--- src/rtl/alu_arbiter_if.sv ---
// alu_arbiter_if: requester command/response bus plus the shared ALU operand/result bus.
interface alu_arbiter_if #(
    parameter int WIDTH = 4,
    parameter int TAG_W = 2
);
    logic [1:0]       REQ_VALID;
    logic [1:0]       REQ_READY;
    logic [2:0]       REQ_OP0, REQ_OP1;
    logic [WIDTH-1:0] REQ_A0, REQ_A1;
    logic [WIDTH-1:0] REQ_B0, REQ_B1;
    logic [TAG_W-1:0] REQ_TAG0, REQ_TAG1;
    logic [1:0]       RSP_VALID;
    logic [1:0]       RSP_READY;
    logic [WIDTH-1:0] RSP_DATA;
    logic [TAG_W-1:0] RSP_TAG;
    logic             RSP_ERR;
    logic [WIDTH-1:0] ALU_A, ALU_B;
    logic             ALU_L, ALU_M, ALU_N;
    logic [WIDTH-1:0] ALU_S;
    modport slave (
        input  REQ_VALID, REQ_OP0, REQ_OP1, REQ_A0, REQ_A1, REQ_B0, REQ_B1,
               REQ_TAG0, REQ_TAG1, RSP_READY, ALU_S,
        output REQ_READY, RSP_VALID, RSP_DATA, RSP_TAG, RSP_ERR,
               ALU_A, ALU_B, ALU_L, ALU_M, ALU_N
    );
    modport master (
        output REQ_VALID, REQ_OP0, REQ_OP1, REQ_A0, REQ_A1, REQ_B0, REQ_B1,
               REQ_TAG0, REQ_TAG1, RSP_READY, ALU_S,
        input  REQ_READY, RSP_VALID, RSP_DATA, RSP_TAG, RSP_ERR,
               ALU_A, ALU_B, ALU_L, ALU_M, ALU_N
    );
endinterface

--- src/rtl/alu_arbiter.sv ---
// alu_arbiter: round-robin sharing of one external combinational ALU between two requesters,
// one command in flight at a time (IDLE -> EXEC -> RESP).
module alu_arbiter #(
    parameter int WIDTH = 4,
    parameter int TAG_W = 2
) (
    input  logic          CLK,
    input  logic          RESET_N,
    alu_arbiter_if.slave  bus
);
    typedef enum logic [1:0] {IDLE, EXEC, RESP} state_t;
    state_t           r_state, w_next;
    logic             r_ptr, r_port, r_err;
    logic [2:0]       r_op;
    logic [WIDTH-1:0] r_a, r_b, r_data;
    logic [TAG_W-1:0] r_tag;
    logic             w_gnt_port, w_accept, w_illegal;
    assign w_gnt_port = &bus.REQ_VALID ? r_ptr : bus.REQ_VALID[1];
    assign w_accept   = RESET_N && r_state == IDLE && |bus.REQ_VALID;
    assign w_illegal  = &r_op;
    assign bus.REQ_READY = w_accept ? (w_gnt_port ? 2'b10 : 2'b01) : 2'b00;
    assign bus.RSP_DATA  = r_data;
    assign bus.RSP_TAG   = r_tag;
    assign bus.RSP_ERR   = r_err;
    assign bus.ALU_A     = r_a;
    assign bus.ALU_B     = r_b;
    // the reserved opcode runs the ALU as a harmless ADD; its result is discarded
    assign {bus.ALU_L, bus.ALU_M, bus.ALU_N} = w_illegal ? 3'b010 : r_op;
    always_ff @(posedge CLK) begin
        if (!RESET_N)
            r_state <= IDLE;
        else
            r_state <= w_next;
    end
    always_comb begin
        w_next        = r_state;
        bus.RSP_VALID = 2'b00;
        case (r_state)
            IDLE: w_next = w_accept ? EXEC : IDLE;
            EXEC: w_next = RESP;
            RESP: begin
                bus.RSP_VALID = r_port ? 2'b10 : 2'b01;
                w_next        = bus.RSP_READY[r_port] ? IDLE : RESP;
            end
            default: w_next = IDLE;
        endcase
    end
    always_ff @(posedge CLK) begin
        if (!RESET_N) begin
            r_ptr  <= 1'b0;
            r_port <= 1'b0;
            r_op   <= 3'b010;
            r_a    <= '0;
            r_b    <= '0;
            r_tag  <= '0;
            r_data <= '0;
            r_err  <= 1'b0;
        end else begin
            if (w_accept) begin
                r_port <= w_gnt_port;
                r_ptr  <= ~w_gnt_port;
                r_op   <= w_gnt_port ? bus.REQ_OP1 : bus.REQ_OP0;
                r_a    <= w_gnt_port ? bus.REQ_A1 : bus.REQ_A0;
                r_b    <= w_gnt_port ? bus.REQ_B1 : bus.REQ_B0;
                r_tag  <= w_gnt_port ? bus.REQ_TAG1 : bus.REQ_TAG0;
            end
            if (r_state == EXEC) begin
                r_data <= w_illegal ? '0 : bus.ALU_S;
                r_err  <= w_illegal;
            end
        end
    end
endmodule

--- src/flat_wrapper.sv ---
// flat-port wrapper written by rule: the top's interface ports become plain ports
module alu_arbiter_flat 
#(
    parameter int WIDTH = 4,
    parameter int TAG_W = 2
)
  (CLK, RESET_N, bus_REQ_VALID, bus_REQ_OP0, bus_REQ_OP1, bus_REQ_A0, bus_REQ_A1, bus_REQ_B0, bus_REQ_B1, bus_REQ_TAG0, bus_REQ_TAG1, bus_RSP_READY, bus_ALU_S, bus_REQ_READY, bus_RSP_VALID, bus_RSP_DATA, bus_RSP_TAG, bus_RSP_ERR, bus_ALU_A, bus_ALU_B, bus_ALU_L, bus_ALU_M, bus_ALU_N);
  alu_arbiter_if #(.WIDTH(WIDTH), .TAG_W(TAG_W)) bus_i ();
  input  logic CLK;
  input  logic RESET_N;
  input wire logic [$bits(bus_i.REQ_VALID)-1:0] bus_REQ_VALID;
  input wire logic [$bits(bus_i.REQ_OP0)-1:0] bus_REQ_OP0;
  input wire logic [$bits(bus_i.REQ_OP1)-1:0] bus_REQ_OP1;
  input wire logic [$bits(bus_i.REQ_A0)-1:0] bus_REQ_A0;
  input wire logic [$bits(bus_i.REQ_A1)-1:0] bus_REQ_A1;
  input wire logic [$bits(bus_i.REQ_B0)-1:0] bus_REQ_B0;
  input wire logic [$bits(bus_i.REQ_B1)-1:0] bus_REQ_B1;
  input wire logic [$bits(bus_i.REQ_TAG0)-1:0] bus_REQ_TAG0;
  input wire logic [$bits(bus_i.REQ_TAG1)-1:0] bus_REQ_TAG1;
  input wire logic [$bits(bus_i.RSP_READY)-1:0] bus_RSP_READY;
  input wire logic [$bits(bus_i.ALU_S)-1:0] bus_ALU_S;
  output wire logic [$bits(bus_i.REQ_READY)-1:0] bus_REQ_READY;
  output wire logic [$bits(bus_i.RSP_VALID)-1:0] bus_RSP_VALID;
  output wire logic [$bits(bus_i.RSP_DATA)-1:0] bus_RSP_DATA;
  output wire logic [$bits(bus_i.RSP_TAG)-1:0] bus_RSP_TAG;
  output wire logic [$bits(bus_i.RSP_ERR)-1:0] bus_RSP_ERR;
  output wire logic [$bits(bus_i.ALU_A)-1:0] bus_ALU_A;
  output wire logic [$bits(bus_i.ALU_B)-1:0] bus_ALU_B;
  output wire logic [$bits(bus_i.ALU_L)-1:0] bus_ALU_L;
  output wire logic [$bits(bus_i.ALU_M)-1:0] bus_ALU_M;
  output wire logic [$bits(bus_i.ALU_N)-1:0] bus_ALU_N;
  assign bus_i.REQ_VALID = bus_REQ_VALID;
  assign bus_i.REQ_OP0 = bus_REQ_OP0;
  assign bus_i.REQ_OP1 = bus_REQ_OP1;
  assign bus_i.REQ_A0 = bus_REQ_A0;
  assign bus_i.REQ_A1 = bus_REQ_A1;
  assign bus_i.REQ_B0 = bus_REQ_B0;
  assign bus_i.REQ_B1 = bus_REQ_B1;
  assign bus_i.REQ_TAG0 = bus_REQ_TAG0;
  assign bus_i.REQ_TAG1 = bus_REQ_TAG1;
  assign bus_i.RSP_READY = bus_RSP_READY;
  assign bus_i.ALU_S = bus_ALU_S;
  assign bus_REQ_READY = bus_i.REQ_READY;
  assign bus_RSP_VALID = bus_i.RSP_VALID;
  assign bus_RSP_DATA = bus_i.RSP_DATA;
  assign bus_RSP_TAG = bus_i.RSP_TAG;
  assign bus_RSP_ERR = bus_i.RSP_ERR;
  assign bus_ALU_A = bus_i.ALU_A;
  assign bus_ALU_B = bus_i.ALU_B;
  assign bus_ALU_L = bus_i.ALU_L;
  assign bus_ALU_M = bus_i.ALU_M;
  assign bus_ALU_N = bus_i.ALU_N;
  alu_arbiter #(.WIDTH(WIDTH), .TAG_W(TAG_W)) u_core (.CLK(CLK), .RESET_N(RESET_N), .bus(bus_i));
endmodule
--- config.mk ---
export PLATFORM = asap7
export DESIGN_NAME = alu_arbiter_flat
export DESIGN_NICKNAME = d
export VERILOG_FILES = /design/src/rtl/alu_arbiter_if.sv /design/src/rtl/alu_arbiter.sv /design/src/flat_wrapper.sv
export SDC_FILE = /design/constraint.sdc
export NUM_CORES = 1
export LEC_CHECK = 0
export ABC_AREA = 1
export ABC_CLOCK_PERIOD_IN_PS = 200
export BUFFER_PORTS_ARGS = -buffer_cell BUFx2_ASAP7_75t_R
export CAP_MARGIN = 15
export CORE_MARGIN = 3
export CORE_UTILIZATION = 45
export CORNER = TC
export CTS_CLUSTER_DIAMETER = 5
export DETAILED_ROUTE_END_ITERATION = 12
export HOLD_SLACK_MARGIN = 2.0
export PLACE_DENSITY = 0.78
export SYNTH_ARGS = -nofsm -noshare
export SYNTH_HDL_FRONTEND = slang
export SYNTH_SLANG_ARGS = --single-unit
--- constraint.sdc ---
# times in ps, capacitances in fF
create_clock -name CLK -period 200 [get_ports CLK]
set_input_delay 20 -clock CLK [delete_from_list [all_inputs] [get_ports CLK]]
set_output_delay 20 -clock CLK [all_outputs]
set_load 3 [all_outputs]
==> metrics.md, run 1 <==
| Metric | Value |
|---|---|
| Drt initial violations | `25` |
| Core area | `~47 sq um` |
| Worst-skew pair later-pin latency | `~50 ps` |
| HP Class | `input port to flip-flop` |
| Reg2reg setup slack | `-2 ps` |
| Reg power frac | `between 40% and 50%` |
| Sequential cell area fraction in the yosys report | `roughly 29%` |
| Die H | `13.1 um` |
| Critical path required time | `about 180 ps` |
| Starting density of the core | `a little under half` |
| Via count | `between 1,500 and 2,000` |
| PD cells | `about 11,000 nW/um^2` |
| Crit start category | `flip-flop` |
| Post-Route Utilization | `about two thirds` |
| Slew HR | `about 83%` |
| Combinational share of power | `between 40% and 50%` |
| FMAX | `roughly 4500 MHz` |
| Ratio of cells with drive above 1 in the final layout | `roughly 42%` |
| Worst r2r src | `u_core.r_state[1]$_SDFF_PN0_` |
| CTS root buf | `BUFx2` |
| Largest net degree at the start of global routing | `14` |
| Net Sw Frac | `~36%` |
| Worst Hold Endpoint | `u_core.bus.ALU_A[1]$_SDFFE_PN0P_` |
| Syn-to-layout area delta | `38.4%` |
| Cell variety after synth | `21` |
| Setup CP Type | `flip-flop to output pin` |
| Tightest Pin Transition | `approximately 55 ps` |
| Vias in the first global route | `roughly 1,800` |
| # IOs | `58` |
| Commonest cells after routing, fill and taps aside | `67 x BUFx2, 46 x INVx1, 29 x AOI21x1` |
| Syn avg cell area | `0.119 sq um` |
| Synthesized net count | `~230` |
| Yosys warns | `1` |
| Worst Setup Slack, final | `-22.6 ps` |
| Hpwl dp | `around 470 um` |
| Worst path arrival time | `around 200 ps` |
| Clk network pwr share | `approximately 17%` |
| Minimum clock period | `between 200 and 250 ps` |
| Clock skew | `4.49 ps` |
| Fillers | `roughly 250` |
| Max-Cap Viols | `0` |
| Unrepaired setup endpoints after global routing | `true` |
| Crit share post-route | `111%` |
| GPL Wtd Cong | `approximately 0.49` |
| First-pass DRT Iterations | `3` |
| Nets | `309` |
| Endpoints failing hold | `0` |
| Via/cell ratio | `5.64` |
| Reg-to-reg endpoint | `u_core.bus.RSP_DATA[2]$_SDFFE_PN0P_` |
| FP Rows | `25` |
| Hold_sp | `bus_REQ_A0[1]` |
| Die Wd | `approximately 13 um` |
| # diodes | `0` |
| WHS Path Cells | `5` |
| Worst vdd ir | `3.43 mV` |
| DRC errors left | `0` |
| Post-Synthesis Cells | `189` |
| Global route overflow | `0` |
| Avg WL per Cell | `1.77 um` |
| GRT Overall Usage | `4.10%` |
| PortBufs | `57` |
| Status | `finished, violations left` |
| Die footprint | `approximately 170 sq um` |
| Drt total wl | `570 um` |
| First-pass GRT wire length | `a little under 900 um` |
| Crit-path max FO | `3` |
| Int Power | `between 200 and 250 uW` |
| Reg clk slew, reported paths | `40 ps` |
| Failing checks | `negative setup slack` |
| P_leak | `around 26 nW` |
| Flops & latches, synth | `22` |
| Htree depth | `1` |
| CTS Buffer Depth | `2` |
| Commonest non-fill, non-tap cell in the layout | `BUFx2` |
| CTS tree | `done` |
| R2R depth | `7` |
| Placed instance area | `between 20 and 30 sq um` |
| Clk sinks | `22` |
| NetSw | `between 100 and 150 uW` |
| Final instance area | `between 30 and 40 sq um` |
| Mapped cell area | `~22 sq um` |
| Number of CTS-inserted buffers | `3` |
| Antenna viol nets, final | `0` |
| Worst Setup End Kind | `output pin` |
| Endpoints failing setup | `9` |
| Final Max Slew Viols | `0` |
==> metrics by stage <==
stage                     hold slack, ps  power, mW  TNS [ps]  worst slack (ps)  std cells
after CTS                           2.04      0.351      -114             -26.3        317
after detailed placement            50.6      0.283         0              8.97        297
final                               3.00      0.353      -104             -22.6        322
after global placement              50.0      0.282         0              12.6        297
after global routing                2.23      0.366      -170             -31.9        322
after floorplan                     30.6      0.248     -39.7             -4.74        189
==> logic make-up after synthesis <==
family,count (synthesis),share of synthesized area [%]
AO/OA/AOI/OAI,75,41.2
buffers and inverters,64,15.9
AND/OR/NAND/NOR,28,14.3
flip-flops,22,28.6
==> Yosys cell counts, drive strengths merged <==
master / count / area share [%]
AND2: 3 / 1.2
AND3: 3 / 1.2
AO21: 5 / 2.0
AOI21: 29 / 15
AOI211: 12 / 9.4
BUF: 15 / 6.2
DFFHQN: 22 / 29
INV: 49 / 9.6
NAND2: 6 / 2.6
NAND3: 6 / 4.3
NOR2: 7 / 3.3
NOR3: 2 / 1.4
OA21: 4 / 1.8
OAI21: 25 / 13
OR3: 1 / 0.39
==> critical path, cell delays in order, from the launching register on <==
cell      delay [ps]
DFFHQNx1          71
BUFx6f            29
INVx4              8
AND3x1            23
BUFx3             21
==> power by group through the flow <==
stage               registers, mW  clock network, mW  logic, mW
floorplan                   0.155                  0     0.0938
CTS                         0.149             0.0611      0.141
global route                0.150             0.0649      0.152
detailed placement          0.155                  0      0.128
finish                      0.149             0.0598      0.144
global placement            0.155                  0      0.127
==> sequential cells by signal (all words and copies together), names as in the netlist <==
| name | flops |
|---|---|
| u_core.r_port | 1 |
| u_core.bus.ALU_A | 4 |
| u_core.bus.ALU_B | 4 |
| u_core.r_op | 3 |
| u_core.r_state | 2 |
| u_core.bus.RSP_ERR | 1 |
| u_core.r_ptr | 1 |
| u_core.bus.RSP_TAG | 2 |
| u_core.bus.RSP_DATA | 4 |
==> worst max-delay path by stage <==
stage / end / slack, ps / startpoint
floorplan: u_core.bus.ALU_A[0]$_SDFFE_PN0P_ / -5 / u_core.r_state[0]$_SDFF_PN0_
global placement: u_core.bus.RSP_DATA[3]$_SDFFE_PN0P_ / 13 / u_core.r_state[1]$_SDFF_PN0_
detailed placement: u_core.bus.RSP_DATA[3]$_SDFFE_PN0P_ / 9 / u_core.r_state[1]$_SDFF_PN0_
CTS: bus_REQ_READY[1] / -26 / u_core.r_state[1]$_SDFF_PN0_
global route: bus_RSP_VALID[1] / -32 / u_core.r_state[1]$_SDFF_PN0_
finish: bus_RSP_VALID[1] / -23 / u_core.r_state[1]$_SDFF_PN0_
==> repair_timing <==
action,CTS,global route
hold buffers,11,1
hold endpoints to repair,11,1
endpoints found under the setup margin,5,18
setup buffers,6,6
gates cloned,0,0
gates resized for setup,14,5
pin swaps,5,3
==> layer usage <==
layer | global-route usage (%) | routed length [um] | up-vias
M4 | 2.56 | 72 | 47
M6 | 0 | 0 | 0
M7 | 0 | 0 | -
M5 | 2.89 | 67 | 2
M2 | 6.78 | 179 | 899
M3 | 7.94 | 251 | 103
M1 | - | - | 766
==> area by class of cell <==
type	instances	area [sq um]	area share, %
multi-input combinational	103	12.7	40.9
timing repair buffer	94	7.96	25.6
sequential	22	6.42	20.7
inverter	49	2.22	7.14
tap	50	1.46	4.70
clock buffer	3	0.219	0.705
clock inverter	1	0.0729	0.235
No activity file was read; power rests on OpenSTA's default activity.
==> run 2: changes to the inputs <==
--- a/config.mk
+++ b/config.mk
@@ -5,17 +5,16 @@
 export SDC_FILE = /design/constraint.sdc
 export NUM_CORES = 1
 export LEC_CHECK = 0
-export ABC_AREA = 1
 export ABC_CLOCK_PERIOD_IN_PS = 200
 export BUFFER_PORTS_ARGS = -buffer_cell BUFx2_ASAP7_75t_R
 export CAP_MARGIN = 15
-export CORE_MARGIN = 3
-export CORE_UTILIZATION = 45
+export CORE_MARGIN = 1
+export CORE_UTILIZATION = 41
 export CORNER = TC
 export CTS_CLUSTER_DIAMETER = 5
 export DETAILED_ROUTE_END_ITERATION = 12
 export HOLD_SLACK_MARGIN = 2.0
-export PLACE_DENSITY = 0.78
+export PLACE_DENSITY = 0.79
 export SYNTH_ARGS = -nofsm -noshare
 export SYNTH_HDL_FRONTEND = slang
 export SYNTH_SLANG_ARGS = --single-unit
==> run 2 against run 1 <==
The flow still finishes with violations (negative setup slack). Sequential cell count did not move. Sequential power rose by 4%. Sequential share of layout area is 6.0 points higher. Critical path type unchanged. Largest cell class is now buffers.
==> metrics.md, run 2 <==
| Metric | Value |
|---|---|
| Status | `finished, violations left` |
| Failing checks | `negative setup slack` |
| Via count | `~1,400` |
| Final instance area | `24.1 sq um` |
| Slew HR | `between 80 and 90%` |
| PD cells | `roughly 14,000 nW/um^2` |
| P_leak | `23.6 nW` |
| Crit start category | `flip-flop` |
| Die H | `7.87 um` |
| Die footprint | `slightly above 60 sq um` |
| First-pass DRT Iterations | `3` |
| Vias in the first global route | `roughly 1,400` |
| Top_reg_cell synth | `DFFHQNx1` |
| Flops & latches, synth | `22` |
| CTS root buf | `BUFx2` |
| NetSw | `98.2 uW` |
| Endpoints failing setup | `22` |
| PortBufs | `57` |
| Int Power | `~240 uW` |
| Core area | `about 33 sq um` |
| Number of CTS-inserted buffers | `3` |
| M2 WL | `about 120 um` |
| Async SR Flop Fraction | `0%` |
| Worst vdd ir | `a little over 9 mV` |
| Routed wl M3 | `around 190 um` |
| Clk network pwr share | `19.0%` |
| CTS Buffer Depth | `2` |
| Clock skew | `approximately 4.7 ps` |
| Via/cell ratio | `5.51` |
| Hpwl dp | `roughly 260 um` |
| Cell variety after synth | `18` |
| Unrepaired setup endpoints after global routing | `true` |
| CP cell instances | `BUFx3 > BUFx6f > BUFx6f > AND3x1 > BUFx3` |
| Worst Setup End Kind | `output pin` |
| FP Rows | `21` |
| Drt initial violations | `34` |
| GRT Overall Usage | `between 7 and 8%` |
| Starting density of the core | `around 43%` |
| Post-Route Utilization | `about 73%` |
| Yosys top cell area share | `between 40% and 50%` |
| Synth cell count leaders | `26 x INVx1, 22 x DFFHQNx1, 12 x AO22x1` |
| GPL Wtd Cong | `between 0.4 and 0.5` |
| Syn-to-layout area delta | `70.4%` |
| Critical path buffers and inverters | `4` |
| Crit share post-route | `113%` |
| Slowest stage delay, CP | `61 ps` |
| CP max-delay cell | `DFFHQNx1` |
| Post-synth top area cell | `DFFHQNx1` |
| Commonest cells after routing, fill and taps aside | `85 x BUFx2, 25 x INVx1, 22 x DFFHQNx1` |
| Minimum clock period | `227 ps` |
| Net Sw Frac | `between 20% and 30%` |
| Tightest Pin Transition | `~46 ps` |
| Pre-CTS setup slack | `-3.07 ps` |
| Combinational share of power | `35.1%` |
| Finished Layout Cells | `between 200 and 300` |
| Commonest non-fill, non-tap cell in the layout | `BUFx2` |
| Die Wd | `between 7 and 8 um` |
| FMAX | `approximately 4400 MHz` |
| DRC errors left | `0` |
| Post-Synthesis Cells | `111` |
| Setup TNS | `-302 ps` |
| Placed instance area | `between 15 and 20 sq um` |
| Critical path required time | `180 ps` |
| Synthesized net count | `roughly 150` |
| Syn avg cell area | `between 0.1 and 0.15 sq um` |
| WL M4 | `about 31 um` |
| # IOs | `just under 60` |
| Final Max Slew Viols | `0` |
| Antenna viol nets, final | `0` |
| Endpoints failing hold | `0` |
| Sequential cell area fraction in the yosys report | `a little under half` |
| # diodes | `0` |
| First-pass GRT wire length | `between 500 and 600 um` |
| Count leader, synth | `INVx1` |
| Ratio of cells with drive above 1 in the final layout | `between 60% and 70%` |
| Max-Cap Viols | `0` |
| Worst path arrival time | `approximately 210 ps` |
| Reg2reg setup slack | `-23 ps` |
| Drt total wl | `roughly 380 um` |
| Clk sinks | `22` |
| Yosys warns | `1` |
| Worst-skew pair later-pin latency | `49 ps` |
| HP Class | `input port to flip-flop` |
| Reg power frac | `45.9%` |
| Mapped cell area | `approximately 14 sq um` |
| Avg WL per Cell | `around 1.5 um` |
| Setup CP Type | `flip-flop to output pin` |
| Global route overflow | `0` |
| Placed Cells | `approximately 210` |
| Worst Setup Slack, final | `-26.8 ps` |
| CTS tree | `done` |
| Nets | `roughly 250` |
| Htree depth | `1` |
| Ranking of synthesized cells by area | `DFFHQNx1 45%, AO22x1 11%, INVx1 8.0%, OA21x2 5.8%, AO21x2 5.1%` |
| Reg clk slew, reported paths | `38 ps` |
| Crit-path max FO | `3` |
| Largest net degree at the start of global routing | `15` |
| Critical path's top delay family | `buffers and inverters` |
run 2: changes by cell type in the layout (fill, tap and decap cells not counted), moves of 6 or more:
cell      before  now
OAI21x1       25    1
BUFx3         20   13
AOI21x1       29    0
BUFx2         67   85
AOI211x1      12    0
OA211x2        0    6
AO21x2         0    7
AO22x2         0   10
INVx1         46   25
run 2: power groups by stage:
stage	Combinational [mW]	Sequential, mW	Clock (mW)
6_report	0.119	0.155	0.0642
5_1_grt	0.124	0.156	0.0685
4_1_cts	0.106	0.155	0.0646
3_5_place_dp	0.0894	0.160	0
3_3_place_gp	0.0881	0.160	0
2_1_floorplan	0.0556	0.161	0
run 2: cells by family (layout without fill, tap and decap cells):
kind of cell | after synthesis | after routing | share of synthesized area (%)
AOI/OAI and AO/OA | 40 | 40 | 32.0
buffers and inverters | 31 | 134 | 11.2
DFF | 22 | 22 | 45.4
and+or+nand+nor | 18 | 19 | 11.4
run 2: worst register-to-register path, stage delays in order, from the launching register on:
cell and delay (ps):
DFFHQNx1 64, AND3x2 26, OA211x2 44, BUFx3 23, BUFx6f 18, AO22x2 27, AO21x1 22
run 2: timing repair:
action                                 in CTS  in global routing
hold buffers                               16                 14
cloned                                      2                  1
pin swaps                                  11                  2
endpoints found under the hold margin      14                 10
setup buffers                               5                  7
resized for setup                          24                 14
setup endpoints to repair                  18                 25
run 2: final timing paths:
| kind | cells after the start | endpoint | from |
|---|---|---|---|
| worst max register to register | 6 | u_core.r_op[0]$_SDFFE_PN0P_ | u_core.r_state[1]$_SDFF_PN0_ |
| worst min-delay path | 3 | u_core.r_op[2]$_SDFFE_PN0P_ | bus_REQ_OP0[2] |
| worst max-delay path | 5 | bus_RSP_VALID[1] | u_core.r_state[0]$_SDFF_PN0_ |
| worst min register to register | 2 | u_core.bus.RSP_DATA[3]$_SDFFE_PN0P_ | u_core.bus.RSP_DATA[3]$_SDFFE_PN0P_ |
run 2: layout make-up:
cell class              count  area (sq um)
fillers                   167          8.97
repair buffers            104          8.43
multi-input cells          59          6.55
flip-flops and latches     22          6.42
well taps                  42          1.22
inverters                  26          1.15
clock buffers               4         0.335
run 2: metrics by stage:
stage,power (mW),hold WS (ps)
final,0.338,3.88
after detailed placement,0.250,45.5
after floorplan,0.216,28.2
after global placement,0.248,44.9
after CTS,0.326,2.03
after global routing,0.348,2.44
run 2: layer usage:
| metal | GRT usage, % | vias to the layer above | share of wire (%) |
|---|---|---|---|
| M2 | 13.1 | 693 | 32 |
| M7 | 0 | - | 0 |
| M4 | 2.64 | 43 | 8.1 |
| M5 | 6.77 | 0 | 11 |
| M3 | 14.8 | 99 | 49 |
| M6 | 0 | 0 | 0 |
| M1 | - | 580 | - |
